Note: the PDK is modified. The flow below ran on IHP SG13G2 with a modified .lib file, in which the cells' delays, pin capacitances and power were randomly rescaled. The results are therefore not those of the original IHP SG13G2. The other PDK files (.lef, .gds, wire RC) are unchanged.

==> src/rtl/oddr_pattern_gen_if.sv <==
// rtl/oddr_pattern_gen_if.sv - control and ODDR beat signals of the pattern generator
interface oddr_pattern_gen_if #(
  parameter int LEN_W = 16
);
  logic             enable;
  logic             start;
  logic [1:0]       mode;
  logic [LEN_W-1:0] burst_len;
  logic             d_rise;
  logic             d_fall;
  logic             oe;
  logic             busy;
  logic             done;

  modport master (
    output enable, start, mode, burst_len,
    input  d_rise, d_fall, oe, busy, done
  );

  modport slave (
    input  enable, start, mode, burst_len,
    output d_rise, d_fall, oe, busy, done
  );
endinterface

==> src/rtl/oddr_pattern_gen.sv <==
// rtl/oddr_pattern_gen.sv - registered (d_rise, d_fall, oe) burst source for one ODDR pin
module oddr_pattern_gen #(
  parameter logic [6:0] PRBS_SEED  = 7'h7F,
  parameter int         LEN_W      = 16,
  parameter logic       IDLE_LEVEL = 1'b0
) (
  input  logic              clk_i,
  input  logic              rst_i,
  oddr_pattern_gen_if.slave pg
);

  localparam logic [6:0] SEED_EFF = (PRBS_SEED == 7'h00) ? 7'h01 : PRBS_SEED;

  typedef enum logic {ST_IDLE, ST_RUN} state_e;

  state_e           state_q, state_d;
  logic [1:0]       mode_q, mode_d;
  logic [LEN_W-1:0] len_q, len_d;
  logic [LEN_W-1:0] cnt_q, cnt_d;
  logic [6:0]       lfsr_q, lfsr_d;
  logic             tog_q, tog_d;
  logic             d_rise_q, d_rise_d;
  logic             d_fall_q, d_fall_d;
  logic             oe_q, oe_d;
  logic             busy_q, busy_d;
  logic             done_q, done_d;

  logic [1:0]       beat_mode;
  logic [6:0]       beat_lfsr;
  logic             beat_tog;
  logic [8:0]       prbs;
  logic [1:0]       beat;
  logic             emit;

  // Two x^7+x^6+1 steps: {first out, second out, state after both steps}
  function automatic logic [8:0] prbs_beat(input logic [6:0] s);
    logic [6:0] s1;
    logic [6:0] s2;
    s1 = {s[5:0], s[6] ^ s[5]};
    s2 = {s1[5:0], s1[6] ^ s1[5]};
    return {s[6], s1[6], s2};
  endfunction

  // In IDLE the first beat is built from the live inputs so it lands on the start edge
  always_comb begin
    beat_mode = mode_q;
    beat_lfsr = lfsr_q;
    beat_tog  = tog_q;
    if (state_q == ST_IDLE) begin
      beat_mode = pg.mode;
      beat_lfsr = SEED_EFF;
      beat_tog  = 1'b1;
    end
    prbs = prbs_beat(beat_lfsr);
    case (beat_mode)
      2'b00:   beat = 2'b10;
      2'b01:   beat = 2'b01;
      2'b10:   beat = {beat_tog, beat_tog};
      default: beat = prbs[8:7];
    endcase
  end

  always_comb begin
    state_d  = state_q;
    mode_d   = mode_q;
    len_d    = len_q;
    cnt_d    = cnt_q;
    lfsr_d   = lfsr_q;
    tog_d    = tog_q;
    d_rise_d = IDLE_LEVEL;
    d_fall_d = IDLE_LEVEL;
    oe_d     = 1'b0;
    busy_d   = 1'b0;
    done_d   = 1'b0;
    emit     = 1'b0;
    case (state_q)
      ST_IDLE: begin
        if (pg.start && pg.enable) begin
          state_d = ST_RUN;
          mode_d  = pg.mode;
          len_d   = pg.burst_len;
          cnt_d   = LEN_W'(1);
          emit    = 1'b1;
        end
      end
      default: begin
        if (!pg.enable) begin
          state_d = ST_IDLE;
        end else if ((len_q != '0) && (cnt_q == len_q)) begin
          state_d = ST_IDLE;
          done_d  = 1'b1;
        end else begin
          cnt_d = cnt_q + LEN_W'(1);
          emit  = 1'b1;
        end
      end
    endcase
    if (emit) begin
      d_rise_d = beat[1];
      d_fall_d = beat[0];
      oe_d     = 1'b1;
      busy_d   = 1'b1;
      lfsr_d   = prbs[6:0];
      tog_d    = ~beat_tog;
    end
  end

  always_ff @(posedge clk_i) begin
    if (rst_i) begin
      state_q  <= ST_IDLE;
      mode_q   <= 2'b00;
      len_q    <= '0;
      cnt_q    <= '0;
      lfsr_q   <= SEED_EFF;
      tog_q    <= 1'b1;
      d_rise_q <= IDLE_LEVEL;
      d_fall_q <= IDLE_LEVEL;
      oe_q     <= 1'b0;
      busy_q   <= 1'b0;
      done_q   <= 1'b0;
    end else begin
      state_q  <= state_d;
      mode_q   <= mode_d;
      len_q    <= len_d;
      cnt_q    <= cnt_d;
      lfsr_q   <= lfsr_d;
      tog_q    <= tog_d;
      d_rise_q <= d_rise_d;
      d_fall_q <= d_fall_d;
      oe_q     <= oe_d;
      busy_q   <= busy_d;
      done_q   <= done_d;
    end
  end

  assign pg.d_rise = d_rise_q;
  assign pg.d_fall = d_fall_q;
  assign pg.oe     = oe_q;
  assign pg.busy   = busy_q;
  assign pg.done   = done_q;

endmodule
==> src/flat_wrapper.sv <==
// flat-port wrapper written by rule: the top's interface ports become plain ports
module oddr_pattern_gen_flat 
#(
  parameter logic [6:0] PRBS_SEED  = 7'h7F,
  parameter int         LEN_W      = 16,
  parameter logic       IDLE_LEVEL = 1'b0
)
  (clk_i, rst_i, pg_enable, pg_start, pg_mode, pg_burst_len, pg_d_rise, pg_d_fall, pg_oe, pg_busy, pg_done);
  oddr_pattern_gen_if #(.LEN_W(LEN_W)) pg_i ();
  input  logic clk_i;
  input  logic rst_i;
  input wire logic [$bits(pg_i.enable)-1:0] pg_enable;
  input wire logic [$bits(pg_i.start)-1:0] pg_start;
  input wire logic [$bits(pg_i.mode)-1:0] pg_mode;
  input wire logic [$bits(pg_i.burst_len)-1:0] pg_burst_len;
  output wire logic [$bits(pg_i.d_rise)-1:0] pg_d_rise;
  output wire logic [$bits(pg_i.d_fall)-1:0] pg_d_fall;
  output wire logic [$bits(pg_i.oe)-1:0] pg_oe;
  output wire logic [$bits(pg_i.busy)-1:0] pg_busy;
  output wire logic [$bits(pg_i.done)-1:0] pg_done;
  assign pg_i.enable = pg_enable;
  assign pg_i.start = pg_start;
  assign pg_i.mode = pg_mode;
  assign pg_i.burst_len = pg_burst_len;
  assign pg_d_rise = pg_i.d_rise;
  assign pg_d_fall = pg_i.d_fall;
  assign pg_oe = pg_i.oe;
  assign pg_busy = pg_i.busy;
  assign pg_done = pg_i.done;
  oddr_pattern_gen #(.PRBS_SEED(PRBS_SEED), .LEN_W(LEN_W), .IDLE_LEVEL(IDLE_LEVEL)) u_core (.clk_i(clk_i), .rst_i(rst_i), .pg(pg_i));
endmodule
==> config.mk <==
export PLATFORM = ihp-sg13g2
export DESIGN_NAME = oddr_pattern_gen_flat
export DESIGN_NICKNAME = d
export VERILOG_FILES = /design/src/rtl/oddr_pattern_gen_if.sv /design/src/rtl/oddr_pattern_gen.sv /design/src/flat_wrapper.sv
export SDC_FILE = /design/constraint.sdc
export NUM_CORES = 1
export LEC_CHECK = 0
export BUFFER_PORTS_ARGS = -buffer_cell sg13g2_buf_2
export CORE_MARGIN = 22
export CORE_UTILIZATION = 25
export DETAILED_ROUTE_END_ITERATION = 8
export LIB_FILES = /design/modified/sg13g2_stdcell_typ_1p20V_25C.lib
export PLACE_DENSITY = 0.39
export SLEW_MARGIN = 40
export SYNTH_ARGS = -nofsm -noshare
export SYNTH_HDL_FRONTEND = slang
export SYNTH_SLANG_ARGS = --single-unit
==> constraint.sdc <==
create_clock -name clk_i -period 2 [get_ports clk_i]
set_clock_uncertainty 0.1 [all_clocks]
set_input_delay 0.2 -clock clk_i [delete_from_list [all_inputs] [get_ports clk_i]]
set_output_delay 0.2 -clock clk_i [all_outputs]
set_load 0.01 [all_outputs]
==> ihp-sg13g2_excerpts/config.mk <==
# Some lines of ihp-sg13g2/config.mk
# The design's config.mk overrides what is set with ?=.
export DONT_USE_CELLS += \
sg13g2_lgcp_1 \
sg13g2_sighold \
sg13g2_slgcp_1 \
sg13g2_dfrbp_2
export IO_PLACER_V ?= Metal2
export IO_PLACER_H ?= Metal3
export CORE_MARGIN ?= 17.5
export PLACE_DENSITY ?= 0.65
export MIN_ROUTING_LAYER    ?= Metal2
export MAX_ROUTING_LAYER    ?= Metal5
==> ihp-sg13g2_excerpts/tech.lef <==
# Some lines of ihp-sg13g2/lef/sg13g2_tech.lef
LAYER Metal2
  TYPE ROUTING ;
  DIRECTION VERTICAL ;
  PITCH 0.48 ;
  WIDTH 0.20 ;
END Metal2
LAYER Metal3
  TYPE ROUTING ;
  DIRECTION HORIZONTAL ;
  PITCH 0.42 ;
  WIDTH 0.20 ;
END Metal3
LAYER Metal4
  TYPE ROUTING ;
  DIRECTION VERTICAL ;
  PITCH 0.48 ;
  WIDTH 0.20 ;
END Metal4
LAYER Metal5
  TYPE ROUTING ;
  DIRECTION HORIZONTAL ;
  PITCH 0.42 ;
  WIDTH 0.20 ;
END Metal5
# Some lines of ihp-sg13g2/lef/sg13g2_stdcell.lef
SITE CoreSite
  CLASS CORE ;
  SIZE 0.48 BY 3.78 ;
END CoreSite
==> ihp-sg13g2_excerpts/setRC.tcl <==
# Some lines of ihp-sg13g2/setRC.tcl
# Resistance in kohm and capacitance in pF, per um of wire. Final timing uses extracted values instead.
set_layer_rc -layer Metal2 -resistance 2.53519E-03 -capacitance 1.69121E-04
set_layer_rc -layer Metal3 -resistance 1.54329E-03 -capacitance 1.82832E-04
set_layer_rc -layer Metal4 -resistance 6.31424E-04 -capacitance 1.66454E-04
set_layer_rc -layer Metal5 -resistance 6.84051E-04 -capacitance 8.57431E-05
set_wire_rc -signal -resistance 2.07259E-03 -capacitance 1.73072E-04
set_wire_rc -clock -resistance 2.48603E-03 -capacitance 1.44812E-04
==> ihp-sg13g2_excerpts/modified/cells.lib <==
/* modified .lib: these are not the original PDK's values */
/* Excerpt of the modified library that the flow read. It holds, for a selection of cell families,
   the type with the most instances after synthesis of run 1. Some cells of the worst setup path
   after synthesis of run 1 are included. Delay tables are given for some arcs of that path, cut to
   the rows and columns near its slews and loads. Of an arc's conditions, only those that set its
   delay on the path are kept. The other tables are samples, cut to their first index points.
   Everything else is left out. */
/* /design/modified/sg13g2_stdcell_typ_1p20V_25C.lib (modified) */
library (sg13g2_stdcell_typ_1p20V_25C) {
  delay_model : table_lookup;
  capacitive_load_unit (1,pf);
  leakage_power_unit : "1pW";
  time_unit : "1ns";
  voltage_unit : "1V";
  nom_voltage : 1.2;
  power_lut_template (POWER_7x7ds1) {
    variable_1 : input_transition_time;
    variable_2 : total_output_net_capacitance;
  }
  lu_table_template (TIMING_DELAY_7x7ds1) {
    variable_1 : input_net_transition;
    variable_2 : total_output_net_capacitance;
  }
  power_lut_template (passive_POWER_7x1ds1) {
    variable_1 : input_transition_time;
  }
  cell (sg13g2_a21oi_1) {
    area : 9.072;
    cell_leakage_power : 57.2385;
    pin (Y) {
      direction : "output";
      function : "!((A1*A2)+B1)";
      max_capacitance : 0.3;
      timing () {
        related_pin : "A1";
        timing_sense : negative_unate;
        timing_type : combinational;
        cell_rise (TIMING_DELAY_7x7ds1) {
          index_1 ("0.0186, 0.0966");
          index_2 ("0.001, 0.0234");
          values ( \
            "0.0422192, 0.160833", \
            "0.065383, 0.190046" \
          );
        }
      }
      internal_power () {
        related_pin : "B1";
        rise_power (POWER_7x7ds1) {
          index_1 ("0.0186, 0.0966");
          index_2 ("0.001, 0.0234");
          values ( \
            "0.00182997, 0.00219508", \
            "0.00178146, 0.00199201" \
          );
        }
      }
    }
    pin (A1) {
      direction : "input";
      capacitance : 0.00277281;
    }
    pin (A2) {
      direction : "input";
      capacitance : 0.00280553;
    }
    pin (B1) {
      direction : "input";
      capacitance : 0.00264803;
    }
  }
  cell (sg13g2_and2_1) {
    area : 9.072;
    cell_leakage_power : 75.6855;
    pin (X) {
      direction : "output";
      function : "(A*B)";
      max_capacitance : 0.3;
      timing () {
        related_pin : "A";
        timing_sense : positive_unate;
        timing_type : combinational;
        cell_rise (TIMING_DELAY_7x7ds1) {
          index_1 ("0.0186, 0.0966, 0.174");
          index_2 ("0.001, 0.0234");
          values ( \
            "0.0808829, 0.1648", \
            "0.120154, 0.205259", \
            "0.145925, 0.232038" \
          );
        }
      }
    }
    pin (A) {
      direction : "input";
      capacitance : 0.00249171;
    }
    pin (B) {
      direction : "input";
      capacitance : 0.0024854;
    }
  }
  cell (sg13g2_buf_1) {
    area : 7.2576;
    cell_leakage_power : 108.111;
    pin (X) {
      direction : "output";
      function : "A";
      max_capacitance : 0.3;
    }
    pin (A) {
      direction : "input";
      capacitance : 0.00230866;
    }
  }
  cell (sg13g2_buf_2) {
    area : 9.072;
    pin (X) {
      direction : "output";
      function : "A";
      max_capacitance : 0.6;
      timing () {
        related_pin : "A";
        timing_sense : positive_unate;
        timing_type : combinational;
        cell_rise (TIMING_DELAY_7x7ds1) {
          index_1 ("0.0966, 0.174");
          index_2 ("0.001, 0.0468");
          values ( \
            "0.0757418, 0.133426", \
            "0.0953637, 0.154247" \
          );
        }
      }
    }
    pin (A) {
      direction : "input";
      capacitance : 0.00267165;
    }
  }
  cell (sg13g2_dfrbpq_1) {
    area : 48.9888;
    cell_leakage_power : 331.835;
    pin (Q) {
      direction : "output";
      function : "IQ";
      max_capacitance : 0.3;
      timing () {
        related_pin : "CLK";
        timing_sense : non_unate;
        timing_type : rising_edge;
        cell_fall (TIMING_DELAY_7x7ds1) {
          index_1 ("0.0186, 0.0966, 0.174");
          index_2 ("0.001, 0.0234");
          values ( \
            "0.163542, 0.221665", \
            "0.203408, 0.261664", \
            "0.230208, 0.288433" \
          );
        }
      }
    }
    pin (CLK) {
      direction : "input";
      capacitance : 0.00216035;
      internal_power () {
        rise_power (passive_POWER_7x1ds1) {
          index_1 ("0.0186, 0.0966, 0.174");
          values ( \
            "0.012041, 0.0116199, 0.0116487" \
          );
        }
      }
    }
    pin (D) {
      direction : "input";
      capacitance : 0.0011073;
    }
    pin (RESET_B) {
      direction : "input";
      capacitance : 0.00396759;
    }
    ff (IQ,IQN) {
      clear : "RESET_B'";
      clocked_on : "CLK";
      next_state : "D";
    }
  }
  cell (sg13g2_inv_1) {
    area : 5.4432;
    cell_leakage_power : 42.2121;
    pin (Y) {
      direction : "output";
      function : "!(A)";
      max_capacitance : 0.3;
      timing () {
        related_pin : "A";
        timing_sense : negative_unate;
        timing_type : combinational;
        cell_rise (TIMING_DELAY_7x7ds1) {
          index_1 ("0.0186, 0.0966, 0.174");
          index_2 ("0.001, 0.0234, 0.039");
          values ( \
            "0.0252946, 0.104423, 0.157609", \
            "0.0489951, 0.156676, 0.211981", \
            "0.0608349, 0.198067, 0.259822" \
          );
        }
      }
    }
    pin (A) {
      direction : "input";
      capacitance : 0.00220794;
    }
  }
  cell (sg13g2_mux2_1) {
    area : 18.144;
    cell_leakage_power : 179.827;
    pin (X) {
      direction : "output";
      function : "(!S*A0)+(S*A1)";
      max_capacitance : 0.3;
      timing () {
        related_pin : "A0";
        timing_sense : positive_unate;
        timing_type : combinational;
        cell_rise (TIMING_DELAY_7x7ds1) {
          index_1 ("0.0186, 0.0966, 0.174");
          index_2 ("0.001, 0.0234, 0.039");
          values ( \
            "0.0839835, 0.159055, 0.206242", \
            "0.121735, 0.19716, 0.24445", \
            "0.147425, 0.2238, 0.271242" \
          );
        }
      }
    }
    pin (A0) {
      direction : "input";
      capacitance : 0.00219663;
    }
    pin (A1) {
      direction : "input";
      capacitance : 0.00227884;
    }
    pin (S) {
      direction : "input";
      capacitance : 0.00398974;
    }
  }
  cell (sg13g2_nand2_1) {
    area : 7.2576;
    cell_leakage_power : 41.4353;
    pin (Y) {
      direction : "output";
      function : "!(A*B)";
      max_capacitance : 0.3;
      internal_power () {
        related_pin : "B";
        rise_power (POWER_7x7ds1) {
          index_1 ("0.0186, 0.0966, 0.174");
          index_2 ("0.001, 0.0234");
          values ( \
            "0.00249359, 0.0026822", \
            "0.00229858, 0.00250818", \
            "0.0024473, 0.00242935" \
          );
        }
      }
    }
    pin (A) {
      direction : "input";
      capacitance : 0.00222217;
    }
    pin (B) {
      direction : "input";
      capacitance : 0.00229315;
    }
  }
  cell (sg13g2_nand3_1) {
    area : 9.072;
    pin (Y) {
      direction : "output";
      function : "!(A*B*C)";
      max_capacitance : 0.3;
      timing () {
        related_pin : "B";
        timing_sense : negative_unate;
        timing_type : combinational;
        cell_fall (TIMING_DELAY_7x7ds1) {
          index_1 ("0.0966, 0.174, 0.3294");
          index_2 ("0.001, 0.0234, 0.039");
          values ( \
            "0.109435, 0.30783, 0.436818", \
            "0.133083, 0.351363, 0.482604", \
            "0.164968, 0.425767, 0.567198" \
          );
        }
      }
    }
    pin (A) {
      direction : "input";
      capacitance : 0.00221742;
    }
    pin (B) {
      direction : "input";
      capacitance : 0.00231731;
    }
    pin (C) {
      direction : "input";
      capacitance : 0.00229396;
    }
  }
  cell (sg13g2_nor2_1) {
    area : 7.2576;
    cell_leakage_power : 63.8511;
    pin (Y) {
      direction : "output";
      function : "!(A+B)";
      max_capacitance : 0.3;
    }
    pin (A) {
      direction : "input";
      capacitance : 0.00319271;
    }
    pin (B) {
      direction : "input";
      capacitance : 0.00306501;
    }
  }
  cell (sg13g2_nor4_2) {
    area : 21.7728;
    pin (Y) {
      direction : "output";
      function : "!(A+B+C+D)";
      max_capacitance : 0.6;
      timing () {
        related_pin : "B";
        timing_sense : negative_unate;
        timing_type : combinational;
        cell_rise (TIMING_DELAY_7x7ds1) {
          index_1 ("0.0186, 0.0966");
          index_2 ("0.001, 0.0468, 0.078");
          values ( \
            "0.0893777, 0.320216, 0.475207", \
            "0.110688, 0.342643, 0.497944" \
          );
        }
      }
    }
    pin (A) {
      direction : "input";
      capacitance : 0.00604682;
    }
    pin (B) {
      direction : "input";
      capacitance : 0.00600302;
    }
    pin (C) {
      direction : "input";
      capacitance : 0.00595566;
    }
    pin (D) {
      direction : "input";
      capacitance : 0.00581067;
    }
  }
  cell (sg13g2_o21ai_1) {
    area : 9.072;
    cell_leakage_power : 86.1152;
    pin (Y) {
      direction : "output";
      function : "!((A1+A2)*B1)";
      max_capacitance : 0.3;
      timing () {
        related_pin : "A1";
        timing_sense : negative_unate;
        timing_type : combinational;
        cell_fall (TIMING_DELAY_7x7ds1) {
          index_1 ("0.0186, 0.0966, 0.174");
          index_2 ("0.001, 0.0234");
          values ( \
            "0.0551478, 0.168247", \
            "0.0871225, 0.2101", \
            "0.106964, 0.245495" \
          );
        }
      }
    }
    pin (A1) {
      direction : "input";
      capacitance : 0.00354013;
    }
    pin (A2) {
      direction : "input";
      capacitance : 0.00350763;
    }
    pin (B1) {
      direction : "input";
      capacitance : 0.00337011;
    }
  }
  cell (sg13g2_or3_1) {
    area : 12.7008;
    cell_leakage_power : 125.581;
    pin (X) {
      direction : "output";
      function : "(A+B+C)";
      max_capacitance : 0.3;
      timing () {
        related_pin : "A";
        timing_sense : positive_unate;
        timing_type : combinational;
        cell_rise (TIMING_DELAY_7x7ds1) {
          index_1 ("0.0186, 0.0966");
          index_2 ("0.001, 0.0234, 0.039");
          values ( \
            "0.0619741, 0.126909, 0.168871", \
            "0.101224, 0.166538, 0.208461" \
          );
        }
      }
    }
    pin (A) {
      direction : "input";
      capacitance : 0.00225698;
    }
    pin (B) {
      direction : "input";
      capacitance : 0.00219904;
    }
    pin (C) {
      direction : "input";
      capacitance : 0.00209068;
    }
  }
  cell (sg13g2_tiehi) {
    area : 7.2576;
    cell_leakage_power : 31.3557;
    pin (L_HI) {
      direction : "output";
      function : "1";
    }
  }
  cell (sg13g2_xor2_1) {
    area : 14.5152;
    cell_leakage_power : 92.4085;
    pin (X) {
      direction : "output";
      function : "(A^B)";
      max_capacitance : 0.3;
      timing () {
        related_pin : "B";
        timing_sense : positive_unate;
        timing_type : combinational;
        when : "!A";
        cell_fall (TIMING_DELAY_7x7ds1) {
          index_1 ("0.0186, 0.0966");
          index_2 ("0.001, 0.0234, 0.039");
          values ( \
            "0.103635, 0.181601, 0.226646", \
            "0.143588, 0.223404, 0.268833" \
          );
        }
      }
    }
    pin (A) {
      direction : "input";
      capacitance : 0.00436641;
    }
    pin (B) {
      direction : "input";
      capacitance : 0.00390306;
    }
  }
}
# results with the modified .lib
* Yosys cells after proc, flatten, opt, wreduce, memory -nomap -nowiden *
Index checks and enable logic that the tools add are counted.

word-level totals
  register bits = 47
  input port bits = 22
  output and inout bits = 5
  word-level logic and storage cells = 45

operators by class
  $add $sub $neg = 1
  equal/unequal tests = 5
  muxes and demuxes = 14
  bitwise gates (word level) = 6
  reductions and logical operators = 9

operators by type and width
  operator                 number
  $mux W16                 4
  $add A16 B1 Y16 const B  1
  $eq A16 B16 Y1           1
  $reduce_bool A16 Y1      1
  $mux W1                  7
  $mux W7                  1
  $pmux W2 S3              1
  $ne A2 B2 Y1 const B     2
  $not A1 Y1               4
  $reduce_and A3 Y1        1
  $reduce_or A3 Y1         1
  $eq A2 B1 Y1 const B     1
  $eq A2 B2 Y1 const B     1
  $logic_and A1 B1 Y1      2
  $logic_not A2 Y1         1
  $mux W2                  1
  $reduce_and A2 Y1        1
  $reduce_bool A2 Y1       1
  $reduce_or A2 Y1         1
  $xor A1 B1 Y1            2

* Logic depth before layout (Yosys ltp) *
Gate-level depths: netlist of run 1.

  depth in word-level cells = 7
  mapped depth = 8

* Least setup slack after synthesis of run 1 *
Ideal clock, no wire load.

  kind = flip-flop to flip-flop
  from = reg u_core.cnt_q[0]
  to = reg u_core.cnt_q[11]
  setup time = 130 ps
  data arrival time = 1131 ps
  required time = 1770 ps
  slack = 639 ps
  stages on the path, launching flop included = 9
  path buffers = 2
  clock period less this slack = 1361 ps
  cell sequence = dfrbpq_1 > xor2_1 > nor4_2 > nand3_1 > buf_2 > o21ai_1 > buf_2 > o21ai_1 > a21oi_1

between the ends
  longest elaborated chain between the ends = 4
  elaborated cells between the ends (all ways) = 8

ends and longest elaborated chain
  element                                            line                                            source
  start, declared                                    oddr_pattern_gen.sv:19                          logic [LEN_W-1:0] cnt_q, cnt_d;
  start signal, assigned                             oddr_pattern_gen.sv:125                         cnt_q <= cnt_d;
  $add A16 B1 Y16 or $eq A16 B16 Y1 (tied branches)  oddr_pattern_gen.sv:93, oddr_pattern_gen.sv:89
  $mux W16 or $logic_and A1 B1 Y1 (tied branches)    oddr_pattern_gen.sv:89                          end else if ((len_q != '0) && (cnt_q == len_q)) begin
  $mux W16 or $ne A2 B2 Y1 (tied branches)           n/a
  $mux W16 or $reduce_and A3 Y1 (tied branches)      n/a

Several ways; a longest one is shown, not always the timed one. The select of a mux whose other input is x is not followed.
A chain may end at the register's enable or synchronous reset.

* Worst setup path in the final report of run 1 *
  from = reg u_core.cnt_q[0]
  to = reg u_core.lfsr_q[1]

between the ends
  longest elaborated chain between the ends = 5

ends and longest elaborated chain
  element               line                     source
  $eq A16 B16 Y1        oddr_pattern_gen.sv:89
  $logic_and A1 B1 Y1   oddr_pattern_gen.sv:89
  $mux W1               oddr_pattern_gen.sv:89
  $mux W1               oddr_pattern_gen.sv:87   if (!pg.enable) begin
  $mux W1               oddr_pattern_gen.sv:76   case (state_q)
  end signal, assigned  oddr_pattern_gen.sv:126  lfsr_q <= lfsr_d;
  end, declared         oddr_pattern_gen.sv:20   logic [6:0] lfsr_q, lfsr_d;

No other way between the ends.

* The excerpt's cells in the synthesized netlist of run 1 *
instances and area
  library cell      number  total area (um^2)
  nand2_1           48      348.4
  dfrbpq_1          46      2253.5
  a21oi_1           34      308.4
  xor2_1            19      275.8
  nor2_1            18      130.6
  o21ai_1           16      145.2
  buf_1             14      101.6
  nand3_1           9       81.6
  inv_1             9       49.0
  or3_1             7       88.9
  and2_1            6       54.4
  nor4_2            4       87.1
  mux2_1            3       54.4
  buf_2             3       27.2
  tiehi             1       7.3
  other types (13)  50      544.3
  all cells         287     4557.7

* Worst setup path after synthesis of run 1, arc by arc *
Ideal clock, no wire load.

launch
  kind = flip-flop to flip-flop
  launch clock arrival = 0.0000 ns

arc by arc
  library cell  arc       edge in and out  input slew (ns)  load (pF)  arc delay (ns)
  dfrbpq_1      CLK to Q  rise to fall     0.0000           0.0188     0.2002
  xor2_1        B to X    fall to fall     0.0695           0.0060     0.1474
  nor4_2        B to Y    fall to rise     0.0861           0.0072     0.1390
  nand3_1       B to Y    rise to fall     0.1067           0.0026     0.1271
  buf_2         A to X    fall to fall     0.0784           0.0166     0.0892
  o21ai_1       A1 to Y   fall to rise     0.0323           0.0099     0.1599
  buf_2         A to X    rise to rise     0.1706           0.0315     0.1336
  o21ai_1       A1 to Y   rise to fall     0.0630           0.0028     0.0829
  a21oi_1       A1 to Y   fall to rise     0.0492           0.0011     0.0518

end of the path
  data arrival time = 1.1313 ns
  required time = 1.7699 ns
  slack = 0.6387 ns

# results with the modified .lib
==> results.md, run 1 <==
- Port Buffers: 26
- Static leakage power: approximately 440 nW
- Worst-path maximum fanout: 7
- Top-count cell post-synth: nand2_1
- Root Driver: buf_4
- H-Tree Depth: 3
- Status: finished, final reports clean
- Yosys top cell area share: around 49%
- Mapped Area: approximately 4600 sq um
- Crit path time final: approximately 1.6 ns
- Die ar.: around 32000 sq um
- Area fraction in compound gates after synthesis: roughly an eighth
- Layout area overhead: 16.44%
- Register clock-pin slew on the reported worst setup and hold paths: 0.04 ns
- 1st-pass router iterations: 4
- Post CTS Setup Buffer Count: 0
- Main combinational cell family by area after synthesis: simple AND/OR/NAND/NOR gates
- Start of the worst register-to-register path: u_core.cnt_q[0]
- Setup slack, reg-to-reg: ~0.36 ns
- Synthesis Warnings: 1
- RSZ-0062 raised after global routing: no
- Simple-Gate Fraction of Synth Area: about 27%
- Top cells by area, synth: dfrbpq_1 49%, nand2_1 7.6%, a21oi_1 6.8%, xor2_1 6.1%, o21ai_1 3.2%
- Share of layout cells above drive strength 1: 11.47%
- Seq/Total Area, Yosys: between 40 and 50%
- I/O pin count: 27
- Vias: 2129
- CTS tree: done
- Max VDD drop: approximately 2 mV
- Final ANT Viol Nets: 0
- First-pass GRT wire length: 15010 um
- Worst Path Required: 1.97 ns
- F_max: ~610 MHz
- Pin count of the biggest net entering global routing: 9
- Worst-Skew Late Latency: between 0.15 and 0.2 ns
- Worst-Margin Slew: approximately 0.24 ns
- Final count of pins violating max slew: 0
- Slew margin rel.: 90.61%
- Top_reg_cell synth: dfrbpq_1
- Pre-CTS setup slack: between 0.3 and 0.4 ns
- PwrDens: around 370 nW/um^2
- Finished Cell Area: 5307 sq um
- Placed cell area: between 5000 and 6000 sq um
- Well Taps: 0
- Post-synth top cells: 48 x nand2_1, 46 x dfrbpq_1, 34 x a21oi_1
- Initial drt markers: between 70 and 80
- Wire length on Metal4: around 73 um
- Hold crit path type: in -> reg
- Sink Count: 46
- Max cap viols: 0
- DPL Wire Length: about 7500 um
- Critical path class: reg -> reg
- HP Start: pg_burst_len[9]
- Die H: 179.0 um
- Die width: 179.0 um
- Critical path startpoint: u_core.cnt_q[0]
- Multiplexer share of the synthesized area: 1.194%
- Starting Density: roughly a quarter
- Period utilisation layout: 81.86%
- Synth Area per Inst: about 16 sq um
- Area leader, netlist: dfrbpq_1
- Fin. Hold Viols: 0
- Final Wtd Congestion: 0.4859
- Critical Path End Type: flop
- Setup violators final: 0
- Drt drc: 0
- Initial antenna violation count: 0
- Total GRT Usage: roughly 4.3%
- CTS buffer count: 9
- Final nets: around 400
- Final Util: around 30%
- Startpoint types: flop
- Synth unique cells: 28
- Max clock buf depth: 2
- Metal2 WL: roughly 5000 um
- XOR/XNOR Fraction of Synth Area: under 10%
- Flops & latches, synth: 46
- Final worst slack: ~0.36 ns
- Post-Syn Instances: roughly 290
- Core area: ~18000 sq um
- CP arrival: 1.60 ns
- Setup TNS: 0 ns
- FP Rows: 35
- Hold buffer count at CTS: 0
- Drt via density: about 5.7
- DR WL Metal3: between 4000 and 5000 um
- Post-DR wirelength/cell: 25.43 um
- Antenna cells: 0
- Post-CTS resize count: 0
- Final WL: approximately 9500 um
- Vias in the first global route: ~2300
- Max-fanout violation count: 0
- Total grt overflow: 0
[critical path, cell delays in order (launching register included)]
cell      delay [ns]
dfrbpq_1        0.25
xor2_1          0.17
nor4_2          0.16
nand3_1         0.20
o21ai_1         0.23
buf_2           0.14
buf_1           0.13
a221oi_1        0.09
inv_1           0.04
[cell type report]
type	instances	area, sq um
clock buffer	11	145.2
timing repair buffer	49	406.4
sequential	46	2253
fill	1255	12540
tie	46	333.8
multi-input combinational	214	2119
inverter	9	48.99
[flip-flops by register name (all words and copies together) (netlist names)]
name,cells
u_core.pg.d_rise,1
u_core.tog_q,1
u_core.len_q,16
u_core.state_q,1
u_core.pg.done,1
u_core.pg.d_fall,1
u_core.cnt_q,16
u_core.lfsr_q,7
u_core.mode_q,2
[logic make-up (layout without fill, tap and decap cells)]
family | Yosys count | in the layout
other cells | 1 | 46
flops | 46 | 46
compound gates | 57 | 57
buf+inv | 26 | 69
mux | 3 | 3
xor+xnor | 19 | 19
simple gates | 135 | 135
[per-stage QoR]
stage | instances | hold WS, ns | total power, mW
final | 375 | 0.07499 | 1.961
after global routing | 375 | 0.06053 | 2.043
after CTS | 375 | 0.06231 | 1.986
after detailed placement | 364 | 0.2132 | 1.557
after global placement | 364 | 0.2179 | 1.558
after floorplan | 332 | 0.1984 | 1.500
[power breakdown]
group          internal, mW  switching (mW)
clock                 0.221           0.198
sequential             1.37          0.0142
combinational        0.0714          0.0859
[layer usage]
metal | share of wire (%) | global-route usage [%]
Metal5 | 0 | 0
Metal4 | 0.77 | 0
Metal3 | 46 | 7.214
Metal2 | 54 | 10.49
[final timing paths]
kind | endpoint | cells after the start
worst min-delay path | u_core.len_q[9] | 3
worst min register to register | u_core.lfsr_q[5] | 2
worst max register to register | u_core.lfsr_q[1] | 8
worst max-delay path | u_core.lfsr_q[1] | 8
[cell usage in the layout (no fill, tap or decap), drive strengths merged]
cell,n
dfrbpq,46
xor2,19
nor2,18
or2,3
tiehi,46
a22oi,1
nand2b,4
nor3,12
and2,6
a221oi,5
nand2,48
nand3b,2
and3,2
inv,9
a21oi,35
nor2b,3
nor4,12
o21ai,16
or4,1
buf,60
nand3,9
mux2,3
or3,7
nand4,8
Power figures use the tool's default switching activity.
==> run 2, diff against run 1 <==
==> constraint.sdc (replaced) <==
create_clock -name clk_i -period 1.7 [get_ports clk_i]
set_clock_uncertainty 0.1 [all_clocks]
set_input_delay 0.17 -clock clk_i [delete_from_list [all_inputs] [get_ports clk_i]]
set_output_delay 0.17 -clock clk_i [all_outputs]
set_load 0.01 [all_outputs]
# results with the modified .lib
==> run 2 against run 1 <==
Effect of this change:
- flip-flop and latch count is the same
- worst hold slack lost 0.020 ns
- register-to-register slack lost 0.21 ns
- first-iteration DRC count grew 19%
- core utilization grew 0.49 points
- largest cell class unchanged
- critical endpoint is now u_core.cnt_q[9]
- wire length shrank 0.81%
- final area grew 1.6%
- sequential power grew 18%
- global-route usage shrank 0.10 points
- clock power grew 16%
- non-clock buffer count grew 11
==> results.md, run 2 (synthesis results as in run 1) <==
- Status: finished, final reports clean (unchanged)
- Starting Density: 25.54% (unchanged)
- First-pass GRT wire length: 14740 um (was 15010 um)
- F_max: 647.8 MHz (was 610.8 MHz)
- Critical Path End Type: flop (unchanged)
- Pre-CTS setup slack: 0.1191 ns (was 0.3653 ns)
- Delay-heaviest family, CP: simple AND/OR/NAND/NOR gates (unchanged)
- I/O pin count: 27 (unchanged)
- Vias in the first global route: 2298 (was 2271)
- Top cell by count, worst path: o21ai_1
- Max clock buf depth: 2 (unchanged)
- RSZ-0062 raised after global routing: no (unchanged)
- CTS buffer count: 9 (unchanged)
- Worst-Skew Late Latency: 0.18 ns (was 0.19 ns)
- Final worst slack: 0.1563 ns (was 0.3629 ns)
- Crit path buf inv count: 2 (was 3)
- Layout area overhead: 18.35% (was 16.44%)
- Final Wtd Congestion: 0.4832 (was 0.4859)
- Slew margin rel.: 80.74% (was 90.61%)
- Die H: 179.0 um (unchanged)
- Worst-path maximum fanout: 8 (was 7)
- Final ANT Viol Nets: 0 (unchanged)
- Finished Cell Area: 5394 sq um (was 5307 sq um)
- Max cap viols: 0 (unchanged)
- Wire length on Metal4: 131 um (was 73 um)
- 1st-pass router iterations: 5 (was 4)
- Hold crit path type: in -> reg (unchanged)
- Register clock-pin slew on the reported worst setup and hold paths: 0.04 ns (about the same)
- Leading cell type in the layout, fill and taps excluded: nand2_1 (unchanged)
- H-Tree Depth: 3 (unchanged)
- Initial drt markers: 86 (was 72)
- Die ar.: 32050 sq um (unchanged)
- Fin. Hold Viols: 0 (unchanged)
- FP Rows: 35 (unchanged)
- Worst-Margin Slew: 0.4829 ns (was 0.2354 ns)
- Max-fanout violation count: 0 (unchanged)
- CP arrival: 1.49 ns (was 1.60 ns)
- Metal2 WL: 4907 um (was 5108 um)
- Vias: 2165 (was 2129)
- Initial antenna violation count: 0 (unchanged)
- Die width: 179.0 um (unchanged)
- Max VDD drop: 2.822 mV (was 1.954 mV)
- Critical path, cell by cell: xor2_1 -> nor4_2 -> nand3_1 -> o21ai_1 -> buf_2 -> buf_4 -> o21ai_1 -> a21oi_1 (was xor2_1 -> nor4_2 -> nand3_1 -> o21ai_1 -> buf_2 -> buf_1 -> a221oi_1 -> inv_1)
- Biggest regs: u_core.cnt_q x16, u_core.len_q x16, u_core.lfsr_q x7 (unchanged)
- Crit path time final: 1.544 ns (was 1.637 ns)
- Port Buffers: 26 (unchanged)
- Period utilisation layout: 90.80% (was 81.86%)
- Drt via density: 5.609 (was 5.677)
- Final hold slack: 0.05501 ns (was 0.07499 ns)
- Final WL: 9460 um (was 9537 um)
- Post-DR wirelength/cell: 24.51 um (was 25.43 um)
- Sink Count: 46 (unchanged)
- Total grt overflow: 0 (unchanged)
- Setup violators final: 0 (unchanged)
- Placed cell area: 5233 sq um (was 5162 sq um)
- Static leakage power: 432.3 nW (was 435.0 nW)
- Slowest stage delay, CP: 0.24 ns (was 0.25 ns)
- Well Taps: 0 (unchanged)
- Final count of pins violating max slew: 0 (unchanged)
- PwrDens: 428.1 nW/um^2 (was 369.5 nW/um^2)
- Setup TNS: 0 ns (unchanged)
- Critical path class: reg -> reg (unchanged)
- Final nets: 408 (was 397)
- DR WL Metal3: 4422 um (was 4355 um)
- Worst Path Required: 1.65 ns (was 1.97 ns)
- CTS tree: done (unchanged)
- Drt drc: 0 (unchanged)
- Share of layout cells above drive strength 1: 11.40% (was 11.47%)
- Total GRT Usage: 4.230% (was 4.334%)
- Antenna cells: 0 (unchanged)
- Total Power: 2.309 mW (was 1.961 mW)
- Root Driver: buf_4 (unchanged)
- Critical path's slowest cell: dfrbpq_1 (unchanged)
- DPL Wire Length: 7619 um (was 7519 um)
- Core area: 17840 sq um (unchanged)
- Pin count of the biggest net entering global routing: 9 (unchanged)
- Most frequent cells in the layout: 48 x nand2_1, 46 x dfrbpq_1, 46 x tiehi (unchanged)
- Startpoint types: flop (unchanged)
[run 2: changes by cell type in the layout (fill, tap and decap cells not counted)]
cell	change
buf_1	+10
buf_4	+1
[run 2: worst paths after layout]
path / from / to / slack, ns / cells after the start
setup / recovery: u_core.cnt_q[2] / u_core.cnt_q[9] / 0.16 / 8
setup reg to reg: u_core.cnt_q[2] / u_core.cnt_q[9] / 0.16 / 8
hold / removal: pg_burst_len[9] / u_core.len_q[9] / 0.06 / 3
hold reg to reg: u_core.lfsr_q[1] / u_core.lfsr_q[3] / 0.22 / 2
[run 2: what timing repair did]
| item | 4_1_cts | 5_1_grt |
|---|---|---|
| hold buffers | 0 | 0 |
| gates resized for setup | 0 | 1 |
| setup buffers | 0 | 2 |
| setup endpoints to repair | 0 | 9 |
[run 2: per-stage QoR]
step           util (%)  instances
6_report          30.23        386
5_1_grt           30.23        386
4_1_cts           30.14        384
3_5_place_dp      29.32        373
3_3_place_gp      29.32        373
2_1_floorplan         -        332
[run 2: cell type report]
type | count | area, sq um
fill | 1257 | 12450
sequential | 46 | 2253
multi-input combinational | 214 | 2119
timing repair buffer | 60 | 493.5
tie | 46 | 333.8
clock buffer | 11 | 145.2
inverter | 9 | 48.99
[run 2: routing by layer]
metal   share of wire [%]  vias up  GRT usage, %
Metal5                  0        -             0
Metal2                 52      950         9.716
Metal4                1.4        0       0.05766
Metal3                 47       28         7.401
Metal1                  -     1187             -
[run 2: worst register-to-register path, stage by stage (launching register included)]
cell      delay [ns]
dfrbpq_1        0.24
xor2_1          0.17
nor4_2          0.18
nand3_1         0.18
o21ai_1         0.15
buf_2           0.13
buf_4           0.11
o21ai_1         0.08
a21oi_1         0.06
[run 2: report_power, final]
group | switching [mW] | total [mW] | internal, mW
Clock | 0.225 | 0.485 | 0.260
Sequential | 0.0150 | 1.63 | 1.61
Combinational | 0.106 | 0.197 | 0.0910
Total | 0.346 | 2.31 | 1.96
